[src/rtl/uart_pkg.sv]
// Shared UART types and constants: word-length and receiver state enums,
// default oversampling ratio and a word-length decode helper.
package uart_pkg;

  localparam int UART_OVERSAMPLE = 16;

  typedef enum logic [1:0] {
    WLS_5 = 2'b00,
    WLS_6 = 2'b01,
    WLS_7 = 2'b10,
    WLS_8 = 2'b11
  } wls_t;

  typedef enum logic [2:0] {
    IDLE,
    START,
    DATA,
    PARITY,
    STOP,
    BRK_WAIT
  } rx_state_t;

  function automatic logic [3:0] wordLen(input wls_t w);
    return 4'd5 + {2'b00, w};
  endfunction

endpackage

[src/rtl/uart_rx_sync_2ff.sv]
// Generic two-flop synchronizer with async reset and selectable reset value.
// Also used for modem-status inputs.
module sync_2ff #(
  parameter logic RESET_VAL = 1'b0
) (
  input  logic clk,
  input  logic reset,
  input  logic i_d,
  output logic o_q
);

  logic r_meta;
  logic r_sync;

  always_ff @(posedge clk or posedge reset) begin
    if (reset) begin
      r_meta <= RESET_VAL;
      r_sync <= RESET_VAL;
    end else begin
      r_meta <= i_d;
      r_sync <= r_meta;
    end
  end

  assign o_q = r_sync;

endmodule

[src/rtl/uart_rx.sv]
// 16550-style UART receiver: oversamples sin on sample_tick, recovers
// start/data/parity/stop under latched LCR settings and strobes each character.
module uart_rx
  import uart_pkg::*;
#(
  parameter int OVERSAMPLE = UART_OVERSAMPLE,
  parameter int DATA_WIDTH = 8
) (
  input  logic                  clk,
  input  logic                  reset,
  input  logic                  sample_tick,
  input  logic                  sin,
  input  logic [1:0]            wls,
  input  logic                  pen,
  input  logic                  eps,
  input  logic                  stick,
  output logic [DATA_WIDTH-1:0] rx_data,
  output logic                  rx_valid,
  output logic                  parity_err,
  output logic                  framing_err,
  output logic                  break_int,
  output logic                  rx_active
);

  localparam int         IDX_W     = $clog2(DATA_WIDTH);
  localparam logic [3:0] HALF_LAST = 4'(OVERSAMPLE / 2 - 1);
  localparam logic [3:0] BIT_LAST  = 4'(OVERSAMPLE - 1);

  logic                  w_sinS;
  rx_state_t             r_state;
  rx_state_t             w_stateNext;
  logic [3:0]            r_cnt;
  logic [3:0]            w_cntNext;
  logic [3:0]            w_cntInc;
  logic                  w_atSample;
  logic                  w_lastBit;
  logic                  w_breakDet;
  logic                  w_expPar;
  logic [IDX_W-1:0]      r_bitIdx;
  logic [DATA_WIDTH-1:0] r_shift;
  logic                  r_parBit;
  logic                  r_anyOne;
  wls_t                  r_wls;
  logic                  r_pen;
  logic                  r_eps;
  logic                  r_stick;
  logic [DATA_WIDTH-1:0] r_rxData;
  logic                  r_rxValid;
  logic                  r_parityErr;
  logic                  r_framingErr;
  logic                  r_breakInt;

  sync_2ff #(.RESET_VAL(1'b1)) u_sinSync (
    .clk   (clk),
    .reset (reset),
    .i_d   (sin),
    .o_q   (w_sinS)
  );

  assign w_cntInc   = r_cnt + 4'd1;
  assign w_atSample = sample_tick && (r_cnt == BIT_LAST);
  assign w_lastBit  = (int'(r_bitIdx) == int'(wordLen(r_wls)) - 1);
  assign w_breakDet = !r_anyOne && !w_sinS;
  // Stick parity forces ~eps; otherwise the bit completes even (eps=1) or odd parity.
  assign w_expPar   = r_stick ? ~r_eps : ((^r_shift) ^ ~r_eps);

  always_ff @(posedge clk or posedge reset) begin
    if (reset) begin
      r_state <= IDLE;
      r_cnt   <= '0;
    end else begin
      r_state <= w_stateNext;
      r_cnt   <= w_cntNext;
    end
  end

  always_comb begin
    w_stateNext = r_state;
    w_cntNext   = r_cnt;
    unique case (r_state)
      IDLE: begin
        if (sample_tick && !w_sinS) begin
          w_stateNext = START;
          w_cntNext   = '0;
        end
      end
      START: begin
        if (sample_tick) begin
          if (w_cntInc == HALF_LAST) begin
            w_cntNext   = '0;
            w_stateNext = w_sinS ? IDLE : DATA;
          end else begin
            w_cntNext = w_cntInc;
          end
        end
      end
      DATA, PARITY, STOP: begin
        if (sample_tick) begin
          if (r_cnt == BIT_LAST) begin
            w_cntNext = '0;
            if (r_state == DATA) begin
              if (w_lastBit) w_stateNext = r_pen ? PARITY : STOP;
            end else if (r_state == PARITY) begin
              w_stateNext = STOP;
            end else begin
              w_stateNext = w_breakDet ? BRK_WAIT : IDLE;
            end
          end else begin
            w_cntNext = w_cntInc;
          end
        end
      end
      BRK_WAIT: begin
        if (sample_tick && w_sinS) w_stateNext = IDLE;
      end
      default: w_stateNext = IDLE;
    endcase
  end

  always_ff @(posedge clk or posedge reset) begin
    if (reset) begin
      r_bitIdx     <= '0;
      r_shift      <= '0;
      r_parBit     <= 1'b0;
      r_anyOne     <= 1'b0;
      r_wls        <= WLS_5;
      r_pen        <= 1'b0;
      r_eps        <= 1'b0;
      r_stick      <= 1'b0;
      r_rxData     <= '0;
      r_rxValid    <= 1'b0;
      r_parityErr  <= 1'b0;
      r_framingErr <= 1'b0;
      r_breakInt   <= 1'b0;
    end else begin
      r_rxValid <= 1'b0;
      if (r_state == IDLE && sample_tick && !w_sinS) begin
        r_wls   <= wls_t'(wls);
        r_pen   <= pen;
        r_eps   <= eps;
        r_stick <= stick;
      end
      if (r_state == START && sample_tick && w_cntInc == HALF_LAST && !w_sinS) begin
        r_shift  <= '0;
        r_bitIdx <= '0;
        r_anyOne <= 1'b0;
      end
      if (r_state == DATA && w_atSample) begin
        r_shift[r_bitIdx] <= w_sinS;
        r_bitIdx          <= r_bitIdx + 1'b1;
        if (w_sinS) r_anyOne <= 1'b1;
      end
      if (r_state == PARITY && w_atSample) begin
        r_parBit <= w_sinS;
        if (w_sinS) r_anyOne <= 1'b1;
      end
      if (r_state == STOP && w_atSample) begin
        r_rxValid    <= 1'b1;
        r_rxData     <= r_shift;
        r_parityErr  <= r_pen && (r_parBit != w_expPar);
        r_framingErr <= !w_sinS;
        r_breakInt   <= w_breakDet;
      end
    end
  end

  assign rx_data     = r_rxData;
  assign rx_valid    = r_rxValid;
  assign parity_err  = r_parityErr;
  assign framing_err = r_framingErr;
  assign break_int   = r_breakInt;
  assign rx_active   = (r_state != IDLE);

endmodule

[config.mk]
export PLATFORM = ihp-sg13g2
export DESIGN_NAME = uart_rx
export DESIGN_NICKNAME = d
export VERILOG_FILES = /design/src/rtl/uart_pkg.sv /design/src/rtl/uart_rx_sync_2ff.sv /design/src/rtl/uart_rx.sv
export SDC_FILE = /design/constraint.sdc
export NUM_CORES = 1
export LEC_CHECK = 0
export BUFFER_PORTS_ARGS = -buffer_cell sg13g2_buf_2
export CAP_MARGIN = 20
export CELL_PAD_IN_SITES_DETAIL_PLACEMENT = 1
export CELL_PAD_IN_SITES_GLOBAL_PLACEMENT = 2
export CORE_MARGIN = 22
export CORE_UTILIZATION = 40
export DETAILED_ROUTE_END_ITERATION = 10
export GPL_TIMING_DRIVEN = 0
export PLACE_DENSITY_LB_ADDON = 0.15
export SLEW_MARGIN = 20
export SYNTH_ARGS = -nofsm -noshare
export SYNTH_HDL_FRONTEND = slang
export SYNTH_HIERARCHICAL = 1
export SYNTH_SLANG_ARGS = --single-unit
[constraint.sdc]
create_clock -name clk -period 2.1 [get_ports clk]
set_input_delay 0.42 -clock clk [delete_from_list [all_inputs] [get_ports clk]]
set_output_delay 0.42 -clock clk [all_outputs]
set_load 0.005 [all_outputs]
[ihp-sg13g2_excerpts/config.mk]
# Some lines of ihp-sg13g2/config.mk
# A value set with ?= is a default, which the design's own settings replace.
export DONT_USE_CELLS += \
sg13g2_lgcp_1 \
sg13g2_sighold \
sg13g2_slgcp_1 \
sg13g2_dfrbp_2
export IO_PLACER_V ?= Metal2
export IO_PLACER_H ?= Metal3
export MIN_ROUTING_LAYER    ?= Metal2
export MAX_ROUTING_LAYER    ?= Metal5
[ihp-sg13g2_excerpts/tech.lef]
# Some lines of ihp-sg13g2/lef/sg13g2_tech.lef
LAYER Metal2
  TYPE ROUTING ;
  DIRECTION VERTICAL ;
  PITCH 0.48 ;
  WIDTH 0.20 ;
END Metal2
LAYER Metal3
  TYPE ROUTING ;
  DIRECTION HORIZONTAL ;
  PITCH 0.42 ;
  WIDTH 0.20 ;
END Metal3
LAYER Metal4
  TYPE ROUTING ;
  DIRECTION VERTICAL ;
  PITCH 0.48 ;
  WIDTH 0.20 ;
END Metal4
LAYER Metal5
  TYPE ROUTING ;
  DIRECTION HORIZONTAL ;
  PITCH 0.42 ;
  WIDTH 0.20 ;
END Metal5
# Some lines of ihp-sg13g2/lef/sg13g2_stdcell.lef
SITE CoreSite
  CLASS CORE ;
  SIZE 0.48 BY 3.78 ;
END CoreSite
[ihp-sg13g2_excerpts/setRC.tcl]
# Some lines of ihp-sg13g2/setRC.tcl
# Resistance in kohm and capacitance in pF, per um of wire. Final timing uses extracted values instead.
set_layer_rc -layer Metal2 -resistance 2.53519E-03 -capacitance 1.69121E-04
set_layer_rc -layer Metal3 -resistance 1.54329E-03 -capacitance 1.82832E-04
set_layer_rc -layer Metal4 -resistance 6.31424E-04 -capacitance 1.66454E-04
set_layer_rc -layer Metal5 -resistance 6.84051E-04 -capacitance 8.57431E-05
set_wire_rc -signal -resistance 2.07259E-03 -capacitance 1.73072E-04
set_wire_rc -clock -resistance 2.48603E-03 -capacitance 1.44812E-04
[ihp-sg13g2_excerpts/cells.lib]
/* Excerpt of the cell library that the flow read, with its values unchanged. It holds, for a
   selection of cell families, the type with the most instances after synthesis of the first run.
   Some cells of the worst setup path after synthesis of the first run are included. Delay tables
   are given for some arcs of that path. Further tables are examples, with their first few index
   points only. Other cells, attributes and tables are omitted. */
/* ihp-sg13g2/lib/sg13g2_stdcell_typ_1p20V_25C.lib */
library (sg13g2_stdcell_typ_1p20V_25C) {
  delay_model : table_lookup;
  capacitive_load_unit (1,pf);
  leakage_power_unit : "1pW";
  time_unit : "1ns";
  voltage_unit : "1V";
  input_threshold_pct_fall : 50;
  input_threshold_pct_rise : 50;
  nom_temperature : 25;
  nom_voltage : 1.2;
  output_threshold_pct_fall : 50;
  output_threshold_pct_rise : 50;
  slew_lower_threshold_pct_fall : 20;
  slew_lower_threshold_pct_rise : 20;
  slew_upper_threshold_pct_fall : 80;
  slew_upper_threshold_pct_rise : 80;
  operating_conditions (sg13g2_stdcell_typ_1p20V_25C) {
    process : 1;
    temperature : 25;
    voltage : 1.2;
  }
  power_lut_template (POWER_7x7ds1) {
    variable_1 : input_transition_time;
    variable_2 : total_output_net_capacitance;
  }
  lu_table_template (TIMING_DELAY_7x7ds1) {
    variable_1 : input_net_transition;
    variable_2 : total_output_net_capacitance;
  }
  power_lut_template (passive_POWER_7x1ds1) {
    variable_1 : input_transition_time;
  }
  cell (sg13g2_buf_4) {
    area : 14.5152;
    pin (X) {
      direction : "output";
      function : "A";
      max_capacitance : 1.2;
      timing () {
        related_pin : "A";
        timing_sense : positive_unate;
        timing_type : combinational;
        cell_rise (TIMING_DELAY_7x7ds1) {
          index_1 ("0.0186, 0.0966, 0.174, 0.3294, 0.6408, 1.263, 2.5074");
          index_2 ("0.001, 0.0936, 0.156, 0.2592, 0.432, 0.72, 1.2");
          values ( \
            "0.0708627, 0.146472, 0.190494, 0.262318, 0.382614, 0.582578, 0.915767", \
            "0.112562, 0.189354, 0.233147, 0.305124, 0.425221, 0.625319, 0.958699", \
            "0.142069, 0.221334, 0.264958, 0.336668, 0.456993, 0.657009, 0.989728", \
            "0.186016, 0.270647, 0.313167, 0.384914, 0.504516, 0.704125, 1.03711", \
            "0.250398, 0.343617, 0.387176, 0.458528, 0.576566, 0.774763, 1.10751", \
            "0.343592, 0.452729, 0.497676, 0.567669, 0.685707, 0.882699, 1.21466", \
            "0.476174, 0.609273, 0.659483, 0.731131, 0.84833, 1.04444, 1.3752" \
          );
        }
      }
    }
    pin (A) {
      direction : "input";
      capacitance : 0.00370215;
    }
  }
  cell (sg13g2_dfrbpq_1) {
    area : 48.9888;
    cell_leakage_power : 510.516;
    pin (Q) {
      direction : "output";
      function : "IQ";
      max_capacitance : 0.3;
    }
    pin (CLK) {
      direction : "input";
      capacitance : 0.00276968;
      internal_power () {
        rise_power (passive_POWER_7x1ds1) {
          index_1 ("0.0186, 0.0966");
          values ( \
            "0.0110468, 0.0106605" \
          );
        }
      }
    }
    pin (D) {
      direction : "input";
      capacitance : 0.00141962;
    }
    pin (RESET_B) {
      direction : "input";
      capacitance : 0.00508666;
    }
    ff (IQ,IQN) {
      clear : "RESET_B'";
      clocked_on : "CLK";
      next_state : "D";
    }
  }
  cell (sg13g2_mux2_1) {
    area : 18.144;
    cell_leakage_power : 246.339;
    pin (X) {
      direction : "output";
      function : "(!S*A0)+(S*A1)";
      max_capacitance : 0.3;
      internal_power () {
        related_pin : "S";
        rise_power (POWER_7x7ds1) {
          index_1 ("0.0186, 0.0966");
          index_2 ("0.001, 0.0234, 0.039");
          values ( \
            "0.00907677, 0.00945737, 0.00948487", \
            "0.00898543, 0.00934673, 0.00940513" \
          );
        }
      }
    }
    pin (A0) {
      direction : "input";
      capacitance : 0.00278055;
    }
    pin (A1) {
      direction : "input";
      capacitance : 0.00288461;
    }
    pin (S) {
      direction : "input";
      capacitance : 0.00505031;
    }
  }
  cell (sg13g2_nand2_1) {
    area : 7.2576;
    cell_leakage_power : 81.2456;
    pin (Y) {
      direction : "output";
      function : "!(A*B)";
      max_capacitance : 0.3;
    }
    pin (A) {
      direction : "input";
      capacitance : 0.00288593;
    }
    pin (B) {
      direction : "input";
      capacitance : 0.00297812;
    }
  }
  cell (sg13g2_nor2_2) {
    area : 10.8864;
    pin (Y) {
      direction : "output";
      function : "!(A+B)";
      max_capacitance : 0.3;
      timing () {
        related_pin : "B";
        timing_sense : negative_unate;
        timing_type : combinational;
        cell_rise (TIMING_DELAY_7x7ds1) {
          index_1 ("0.0186, 0.0966, 0.174, 0.3294, 0.6408, 1.263, 2.5074");
          index_2 ("0.001, 0.0234, 0.039, 0.0648, 0.108, 0.18, 0.3");
          values ( \
            "0.0310609, 0.0993172, 0.144975, 0.219761, 0.344584, 0.552478, 0.899323", \
            "0.0515849, 0.133242, 0.179925, 0.255235, 0.380412, 0.588677, 0.935714", \
            "0.062146, 0.161613, 0.212425, 0.289809, 0.415365, 0.623506, 0.970105", \
            "0.0767924, 0.204997, 0.266687, 0.354271, 0.486423, 0.696637, 1.04305", \
            "0.0960221, 0.26652, 0.346924, 0.456857, 0.612191, 0.839146, 1.19266", \
            "0.121341, 0.34647, 0.454533, 0.599503, 0.797765, 1.07213, 1.46405", \
            "0.153764, 0.45101, 0.594452, 0.790402, 1.05603, 1.41106, 1.90204" \
          );
        }
      }
    }
    pin (A) {
      direction : "input";
      capacitance : 0.00580332;
    }
    pin (B) {
      direction : "input";
      capacitance : 0.00560432;
    }
  }
  cell (sg13g2_o21ai_1) {
    area : 9.072;
    cell_leakage_power : 126.64;
    pin (Y) {
      direction : "output";
      function : "!((A1+A2)*B1)";
      max_capacitance : 0.3;
    }
    pin (A1) {
      direction : "input";
      capacitance : 0.00337155;
    }
    pin (A2) {
      direction : "input";
      capacitance : 0.0033406;
    }
    pin (B1) {
      direction : "input";
      capacitance : 0.00320963;
    }
  }
  cell (sg13g2_xnor2_1) {
    area : 14.5152;
    cell_leakage_power : 194.767;
    pin (Y) {
      direction : "output";
      function : "!(A^B)";
      max_capacitance : 0.3;
    }
    pin (A) {
      direction : "input";
      capacitance : 0.00562179;
    }
    pin (B) {
      direction : "input";
      capacitance : 0.00508831;
    }
  }
}
======== Cells and area after synthesis of the first run, for the excerpt's cell types ========
cells by type
  library cell      count  area of all instances (µm²)
  dfrbpq_1          39     1910.6
  mux2_1            22     399.2
  o21ai_1           19     172.4
  nand2_1           14     101.6
  xnor2_1           8      116.1
  buf_4             2      29.0
  nor2_2            2      21.8
  other types (25)  86     860.0
  total             192    3610.7

======== Slew, load and delay along the worst setup path after synthesis of the first run ========
No wires, ideal clock.
start of the path
  path kind ............................... in2reg
  arrival at the input port ............... 0.4200 ns
arc by arc
  library cell  timing arc  edge in and out  input transition (ns)  fanout  load (pF)  cell delay (ns)
  buf_1         A -> X      rise -> rise     0.0000                 10      0.0290     0.1230
  and4_1        B -> X      rise -> rise     0.1263                 1       0.0039     0.1768
  buf_4         A -> X      rise -> rise     0.0434                 6       0.0235     0.1026
  nand3_1       C -> Y      rise -> fall     0.0414                 2       0.0086     0.1110
  nor2_2        B -> Y      fall -> rise     0.1070                 1       0.0051     0.0684
  mux2_1        S -> X      rise -> fall     0.0550                 1       0.0014     0.1554
end of the path
  data arrival time ....................... 1.1572 ns
  data required time ...................... 1.9777 ns
  slack ................................... 0.8205 ns

==> impl_metrics.prom, run 1 <==
# TYPE chip_impl_metric gauge
chip_impl_info{name="run_status",value="finished clean"} 1
chip_impl_metric{name="critical_path_peak_fanout",unit=""} 8
chip_impl_metric{name="die_w",unit="µm"} 139
chip_impl_metric{name="synth-seq-cells",unit=""} 39
chip_impl_metric{name="route.antenna.remaining_nets",unit=""} 0
chip_impl_metric{name="synth.area.mux_share",unit="%"} 11.1
chip_impl_metric{name="setup.reg_to_reg.worst_slack",unit="ps"} 560
chip_impl_info{name="cts_root_buffer",value="sg13g2_buf_4"} 1
chip_impl_metric{name="finalClockSkew",unit="ps"} 8.68
chip_impl_metric{name="io_buffer_count",unit=""} 21
chip_impl_metric{name="cts-resized-gates",unit=""} 0
chip_impl_info{name="synth_comb_area_leader",value="simple AND/OR/NAND/NOR gates"} 1
chip_impl_metric{name="firstDrtPassIters",unit=""} 4
chip_impl_metric{name="layoutNonFillerInstCount",unit=""} 237
chip_impl_metric{name="synth_cells",unit=""} 192
chip_impl_metric{name="seq_area",unit="µm²"} 1910
chip_impl_metric{name="die_area",unit="µm²"} 19300
chip_impl_metric{name="leakage",unit="nW"} 281
chip_impl_metric{name="synth_warnings",unit=""} 4
chip_impl_metric{name="io-pin-count",unit=""} 22
chip_impl_metric{name="tritoncts_num_sinks",unit=""} 39
chip_impl_info{name="worst_hold_path_type",value="flop to flop"} 1
chip_impl_metric{name="area_occupied_by_multi_input_gates",unit="µm²"} 1520
chip_impl_metric{name="synth_simple_gate_area_share",unit="%"} 19.8
chip_impl_metric{name="finalSetupTns",unit="ps"} 0
chip_impl_info{name="tritoncts",value="built"} 1
chip_impl_metric{name="fmaxAchievable",unit="MHz"} 649
chip_impl_metric{name="vias_per_cell",unit=""} 6.35
chip_impl_metric{name="pins_over_their_fanout_limit",unit=""} 0
chip_impl_info{name="worstSetupStartpointType",value="flop"} 1
chip_impl_metric{name="area_delta_synth_final",unit="%"} 11.9
chip_impl_info{name="r2r_start",value="r_state[0]$_DFFE_PP0P_"} 1
chip_impl_metric{name="grt.total_usage",unit="%"} 5.08
chip_impl_metric{name="initial_core_util",unit="%"} 42.1
chip_impl_metric{name="drv_cap",unit=""} 0
chip_impl_metric{name="worst_ep_arrival_time",unit="ps"} 1640
chip_impl_metric{name="synth_top_area_share",unit="%"} 52.9
chip_impl_metric{name="cts_buffers",unit=""} 9
chip_impl_metric{name="routed-via-count",unit=""} 1504
chip_impl_metric{name="post_route_cells_drive_above_1_share",unit="%"} 19.8
chip_impl_info{name="min_to",value="u_sinSync/o_q$_DFF_PP1_"} 1
chip_impl_metric{name="postSynthAreaPerCell",unit="µm²"} 18.8
chip_impl_metric{name="power-per-cell-area",unit="nW/µm²"} 489
chip_impl_metric{name="die_height",unit="µm"} 139
chip_impl_metric{name="synth_sequential_area_ratio",unit="%"} 52.9
chip_impl_metric{name="drt_iter0_markers",unit=""} 65
chip_impl_metric{name="largest_net_degree_at_the_start_of_global_routing",unit=""} 9
chip_impl_info{name="most-common-layout-cells",value="39 x sg13g2_dfrbpq_1, 26 x sg13g2_buf_2, 22 x sg13g2_mux2_1, 19 x sg13g2_o21ai_1, 17 x sg13g2_buf_1"} 1
chip_impl_info{name="grt_setup_unrepaired",value="no"} 1
chip_impl_metric{name="grt_pass1_vias",unit=""} 1568
chip_impl_metric{name="vdd_ir_drop_max",unit="mV"} 4.78
chip_impl_metric{name="clkTransAtPathRegs",unit="ps"} 40
chip_impl_info{name="timing.setup.critical_path_class",value="flop to flop"} 1
chip_impl_metric{name="worst-endpoint-required",unit="ps"} 2200
chip_impl_metric{name="timing.final.max_slew_violations",unit=""} 0
chip_impl_metric{name="hold_viol",unit=""} 0
chip_impl_metric{name="n_antenna_cell",unit=""} 0
chip_impl_metric{name="n_tap_cell",unit=""} 0
chip_impl_metric{name="synthesis.nets",unit=""} 201
chip_impl_info{name="synth.top_cells.by_area",value="sg13g2_dfrbpq_1 53%, sg13g2_mux2_1 11%, sg13g2_o21ai_1 4.8%"} 1
chip_impl_metric{name="post-route-drc-count",unit=""} 0
chip_impl_metric{name="fin_crit",unit="ps"} 1540
chip_impl_metric{name="worst_pin_slew",unit="ps"} 280
chip_impl_info{name="hold_path_startpoint",value="u_sinSync/r_meta$_DFF_PP1_"} 1
chip_impl_metric{name="grt_first_pass_wirelength",unit="µm"} 10700
chip_impl_metric{name="htreeDepth",unit=""} 3
chip_impl_metric{name="share_of_the_synthesized_area_in_compound_gates_ao_oa_aoi_oai",unit="%"} 5.88
chip_impl_metric{name="final_nets",unit=""} 247
chip_impl_metric{name="dpl.cell_count",unit=""} 227
chip_impl_metric{name="cts_setup_buffers",unit=""} 0
chip_impl_metric{name="worst_r2r_path_depth",unit=""} 9
chip_impl_info{name="netlist.top_cell.by_area",value="sg13g2_dfrbpq_1"} 1
chip_impl_metric{name="cts-hold-fix-buffers",unit=""} 0
chip_impl_metric{name="post_detailed_placement_half_perimeter_wirelength",unit="µm"} 5290
chip_impl_metric{name="synthesis.area",unit="µm²"} 3610
chip_impl_metric{name="grt_antenna_before_repair",unit=""} 0
chip_impl_metric{name="hold-path-cell-count",unit=""} 0
chip_impl_metric{name="setup_viol",unit=""} 0
chip_impl_metric{name="clock_latency",unit="ps"} 220
chip_impl_metric{name="slew-limit-headroom",unit="%"} 88.8
chip_impl_metric{name="gr-total-overflow",unit=""} 0
chip_impl_metric{name="routed_wire_length_per_instance",unit="µm"} 28.8
chip_impl_metric{name="wirelength",unit="µm"} 6820
chip_impl_info{name="commonest_non_fill_non_tap_cell_in_the_layout",value="sg13g2_dfrbpq_1"} 1
chip_impl_metric{name="core_area",unit="µm²"} 8580
chip_impl_metric{name="std_cell_rows",unit=""} 24
chip_impl_metric{name="final_min_period_over_clock_period",unit="%"} 73.3
chip_impl_metric{name="synth-xor-area-share",unit="%"} 5.23
chip_impl_metric{name="gp_congestion",unit=""} 0.498
chip_impl_metric{name="post_synth_cell_types",unit=""} 32
chip_impl_metric{name="fill_cells",unit=""} 592
chip_impl_info{name="r2r_endpoint",value="r_shift[4]$_DFF_PP0_"} 1
chip_impl_info{name="end_kind",value="flop"} 1
chip_impl_info{name="synth-main-ff-cell",value="sg13g2_dfrbpq_1"} 1
chip_impl_metric{name="buffer_levels_on_the_longest_clock_path",unit=""} 2
-- critical path: stages (launching register included) --
cell             delay [ps]
sg13g2_dfrbpq_1         180
sg13g2_buf_4             90
sg13g2_buf_1            150
sg13g2_inv_1            160
sg13g2_nor3_1           140
sg13g2_nand3_1          200
sg13g2_buf_2            140
sg13g2_buf_1            140
sg13g2_and2_1           110
sg13g2_mux2_1           110
-- final cells by class --
type	count	share of cell area, %
flip-flops and latches	39	47.3
multi-input cells	131	37.5
repair buffers	35	7.23
clock buffers	9	3.23
plain buffers	11	2.96
inverters	11	1.62
clock inverters	1	0.135
-- per-layer routing --
metal   up-vias  global-route usage (%)  wire length, µm
Metal1      791                       -                -
Metal2      698                    13.5             3960
Metal3       15                    7.57             2800
Metal4        0                       0               61
Metal5        -                       0                0
-- metrics by stage --
| stage | power (mW) | worst slack (ps) | instance area (µm²) | hold slack (ps) | util, % |
|---|---|---|---|---|---|
| global route | 2.07 | 424 | 4040 | 217 | 47.1 |
| detailed placement | 1.66 | 501 | 3900 | 190 | 45.5 |
| finish | 1.98 | 560 | 4040 | 204 | 47.1 |
| global placement | 1.63 | 489 | 3800 | 189 | 44.3 |
| floorplan | 1.54 | 821 | 3610 | 184 | - |
| CTS | 1.99 | 549 | 4040 | 206 | 47.1 |
-- cell usage after synthesis (all sizes together) (3+ instances only) --
| library cell | n |
|---|---|
| nor3 | 5 |
| buf | 11 |
| nand3b | 4 |
| nor2b | 3 |
| o21ai | 19 |
| inv | 11 |
| nand2 | 15 |
| a21oi | 3 |
| nand4 | 8 |
| mux2 | 22 |
| xor2 | 5 |
| nor2 | 9 |
| and2 | 5 |
| xnor2 | 8 |
| nand3 | 12 |
| dfrbpq | 39 |
-- sequential cells by signal, summed over array words and instances (netlist names) --
signal	flops
rx_data	8
u_sinSync/o_q	1
r_bitIdx	3
r_eps	1
r_anyOne	1
break_int	1
r_cnt	4
r_parBit	1
r_wls	2
r_stick	1
r_state	3
rx_valid	1
r_shift	8
parity_err	1
r_pen	1
u_sinSync/r_meta	1
framing_err	1
-- how the worst max path moves through the flow --
| stage | from | endpoint | slack [ps] | cells after the start |
|---|---|---|---|---|
| after global routing | r_state[0]$_DFFE_PP0P_ | r_shift[4]$_DFF_PP0_ | 420 | 9 |
| after floorplan | sample_tick | r_shift[1]$_DFF_PP0_ | 820 | 6 |
| final | r_state[0]$_DFFE_PP0P_ | r_shift[4]$_DFF_PP0_ | 560 | 9 |
| after global placement | reset | rx_data[2]$_DFFE_PP0P_ | 490 | 2 |
| after CTS | r_state[0]$_DFFE_PP0P_ | r_shift[4]$_DFF_PP0_ | 550 | 9 |
| after detailed placement | sample_tick | parity_err$_DFFE_PP0P_ | 500 | 9 |
-- logic make-up after synthesis --
group,count (synthesis)
AOI/OAI and AO/OA,23
xor gates and xnor gates,13
buffers and inverters,22
DFF,39
muxes,22
and+or+nand+nor,73
-- power by group --
part,internal (mW),switching (mW)
sequential,1.16,0.0779
combinational,0.197,0.216
clock,0.159,0.169
total,1.51,0.463
No activity file was read; power rests on OpenSTA's default activity.
==> run 2: changes to the inputs <==
==> constraint.sdc (replaced) <==
create_clock -name clk -period 1.5 [get_ports clk]
set_input_delay 0.3 -clock clk [delete_from_list [all_inputs] [get_ports clk]]
set_output_delay 0.3 -clock clk [all_outputs]
set_load 0.005 [all_outputs]
==> impl_metrics.prom, run 2 (synthesis gave the netlist of run 1 again) <==
# TYPE chip_impl_metric gauge
chip_impl_info{name="run_status",value="finished clean"} 1
chip_impl_metric{name="finalSetupTns",unit="ps"} 0
chip_impl_metric{name="slew-limit-headroom",unit="%"} 89.5
chip_impl_metric{name="route.antenna.remaining_nets",unit=""} 0
chip_impl_metric{name="worst_ep_arrival_time",unit="ps"} 1540
chip_impl_info{name="worst_hold_path_type",value="primary input to flop"} 1
chip_impl_metric{name="seq_area",unit="µm²"} 1910
chip_impl_metric{name="n_tap_cell",unit=""} 0
chip_impl_metric{name="io-pin-count",unit=""} 22
chip_impl_metric{name="post_detailed_placement_half_perimeter_wirelength",unit="µm"} 5290
chip_impl_info{name="cp_top_family",value="simple AND/OR/NAND/NOR gates"} 1
chip_impl_metric{name="leakage",unit="nW"} 277
chip_impl_metric{name="area_delta_synth_final",unit="%"} 13.9
chip_impl_metric{name="grt_first_pass_wirelength",unit="µm"} 10700
chip_impl_metric{name="n_antenna_cell",unit=""} 0
chip_impl_info{name="crit_path_top_delay_cell",value="sg13g2_nor2b_2"} 1
chip_impl_metric{name="fill_cells",unit=""} 594
chip_impl_metric{name="dpl_cell_area",unit="µm²"} 3900
chip_impl_info{name="commonest_non_fill_non_tap_cell_in_the_layout",value="sg13g2_dfrbpq_1"} 1
chip_impl_metric{name="final_nets",unit=""} 255
chip_impl_metric{name="routed-via-count",unit=""} 1529
chip_impl_metric{name="post_route_cells_drive_above_1_share",unit="%"} 21.2
chip_impl_metric{name="power-per-cell-area",unit="nW/µm²"} 678
chip_impl_metric{name="io_buffer_count",unit=""} 21
chip_impl_metric{name="grt.total_usage",unit="%"} 5.09
chip_impl_metric{name="buffer_levels_on_the_longest_clock_path",unit=""} 2
chip_impl_metric{name="std_cell_rows",unit=""} 24
chip_impl_metric{name="routed-wl-metal3",unit="µm"} 2820
chip_impl_info{name="timing.setup.critical_path_class",value="flop to flop"} 1
chip_impl_metric{name="fmaxAchievable",unit="MHz"} 696
chip_impl_info{name="worstSetupStartpointType",value="flop"} 1
chip_impl_metric{name="setup_viol",unit=""} 0
chip_impl_metric{name="detailroute.wirelength.metal4",unit="µm"} 63
chip_impl_metric{name="htreeDepth",unit=""} 3
chip_impl_metric{name="core_area",unit="µm²"} 8580
chip_impl_metric{name="finalClockSkew",unit="ps"} 8.61
chip_impl_metric{name="die_area",unit="µm²"} 19300
chip_impl_metric{name="maximum_single_stage_delay_on_the_critical_path",unit="ps"} 210
chip_impl_metric{name="worst-endpoint-required",unit="ps"} 1600
chip_impl_metric{name="clkTransAtPathRegs",unit="ps"} 40
chip_impl_metric{name="worst-path-buf-inv",unit=""} 3
chip_impl_metric{name="clock_latency",unit="ps"} 220
chip_impl_metric{name="gr-total-overflow",unit=""} 0
chip_impl_metric{name="final_util",unit="%"} 47.9
chip_impl_metric{name="firstDrtPassIters",unit=""} 4
chip_impl_info{name="cts_root_buffer",value="sg13g2_buf_4"} 1
chip_impl_info{name="tritoncts",value="built"} 1
chip_impl_metric{name="tritoncts_num_sinks",unit=""} 39
chip_impl_metric{name="layoutNonFillerInstCount",unit=""} 245
chip_impl_metric{name="wirelength",unit="µm"} 6880
chip_impl_metric{name="grt_pass1_vias",unit=""} 1576
chip_impl_metric{name="largest_net_degree_at_the_start_of_global_routing",unit=""} 9
chip_impl_metric{name="fin_crit",unit="ps"} 1440
chip_impl_metric{name="layout.cell_area.non_filler",unit="µm²"} 4110
chip_impl_metric{name="cts_buffers",unit=""} 9
chip_impl_metric{name="final_min_period_over_clock_period",unit="%"} 95.8
chip_impl_metric{name="die_w",unit="µm"} 139
chip_impl_info{name="most-common-layout-cells",value="39 x sg13g2_dfrbpq_1, 28 x sg13g2_buf_2, 23 x sg13g2_buf_1, 22 x sg13g2_mux2_1, 19 x sg13g2_o21ai_1"} 1
chip_impl_metric{name="drt_iter0_markers",unit=""} 61
chip_impl_metric{name="drv_cap",unit=""} 0
chip_impl_metric{name="post-route-drc-count",unit=""} 0
chip_impl_metric{name="hold_viol",unit=""} 0
chip_impl_metric{name="dpl.cell_count",unit=""} 227
chip_impl_metric{name="gp_congestion",unit=""} 0.498
chip_impl_metric{name="routed_wire_length_per_instance",unit="µm"} 28.1
chip_impl_metric{name="worst_pin_slew",unit="ps"} 263
chip_impl_metric{name="timing.final.max_slew_violations",unit=""} 0
chip_impl_metric{name="die_height",unit="µm"} 139
chip_impl_metric{name="critical_path_peak_fanout",unit=""} 8
chip_impl_metric{name="initial_core_util",unit="%"} 42.1
chip_impl_metric{name="vdd_ir_drop_max",unit="mV"} 5.49
chip_impl_info{name="end_kind",value="flop"} 1
chip_impl_metric{name="drt-metal2-wl",unit="µm"} 4000
chip_impl_metric{name="vias_per_cell",unit=""} 6.24
chip_impl_info{name="cp_cell_instances",value="buf_8, buf_1, nor2b_2, and4_1, buf_4, nand3_1, nor2_2, mux2_1"} 1
chip_impl_metric{name="pins_over_their_fanout_limit",unit=""} 0
chip_impl_metric{name="area_occupied_by_multi_input_gates",unit="µm²"} 1530
chip_impl_metric{name="grt_antenna_before_repair",unit=""} 0
## run 2: cell count changes in the layout (fill, tap and decap cells not counted), sizes merged
cell  before  now
buf       55   63
## run 2: layer usage
metal   up-vias  track usage [%]  part of all wire [%]
Metal3       17             7.61                    41
Metal2      707             13.5                    58
Metal1      805                -                     -
Metal5        -                0                     0
Metal4        0                0                  0.92
## run 2: what timing repair did
| action | in CTS | in global routing |
|---|---|---|
| gates cloned | 0 | 0 |
| hold buffers | 0 | 0 |
| setup buffers | 1 | 7 |
| setup endpoints to repair | 3 | 17 |
| pin swaps | 1 | 1 |
| resized for setup | 0 | 4 |
| endpoints found under the hold margin | 0 | 0 |
## run 2: layout make-up
class                      count  area share, %
timing repair buffer          43           8.60
buffer                        11           2.91
multi-input combinational    131           37.1
sequential                    39           46.4
inverter                      11           1.63
clock inverter                 1          0.132
clock buffer                   9           3.18
## run 2: power by group
group	internal, mW	switching (mW)
logic	0.291	0.312
clock network	0.222	0.235
registers	1.62	0.108
## run 2: final timing paths
| kind | to | cells after the start | slack, ps | from |
|---|---|---|---|---|
| min in group asynchronous | u_sinSync/r_meta$_DFF_PP1_ | 2 | 280 | reset |
| setup reg to reg | r_shift[1]$_DFF_PP0_ | 8 | 60 | r_state[1]$_DFFE_PP0P_ |
| hold / removal | u_sinSync/r_meta$_DFF_PP1_ | 2 | 180 | sin |
| setup / recovery | r_shift[1]$_DFF_PP0_ | 8 | 60 | r_state[1]$_DFFE_PP0P_ |
| hold reg to reg | u_sinSync/o_q$_DFF_PP1_ | 0 | 210 | u_sinSync/r_meta$_DFF_PP1_ |
| max in group asynchronous | rx_data[4]$_DFFE_PP0P_ | 5 | 410 | reset |
## run 2: stage by stage
step / power, mW / worst slack [ps] / hold slack, ps
after floorplan: 2.15 / 341 / 184
after global placement: 2.28 / 9.14 / 189
after detailed placement: 2.32 / -31.1 / 190
after CTS: 2.79 / 3.77 / 170
after global routing: 2.92 / -11.3 / 160
final: 2.79 / 63.7 / 181
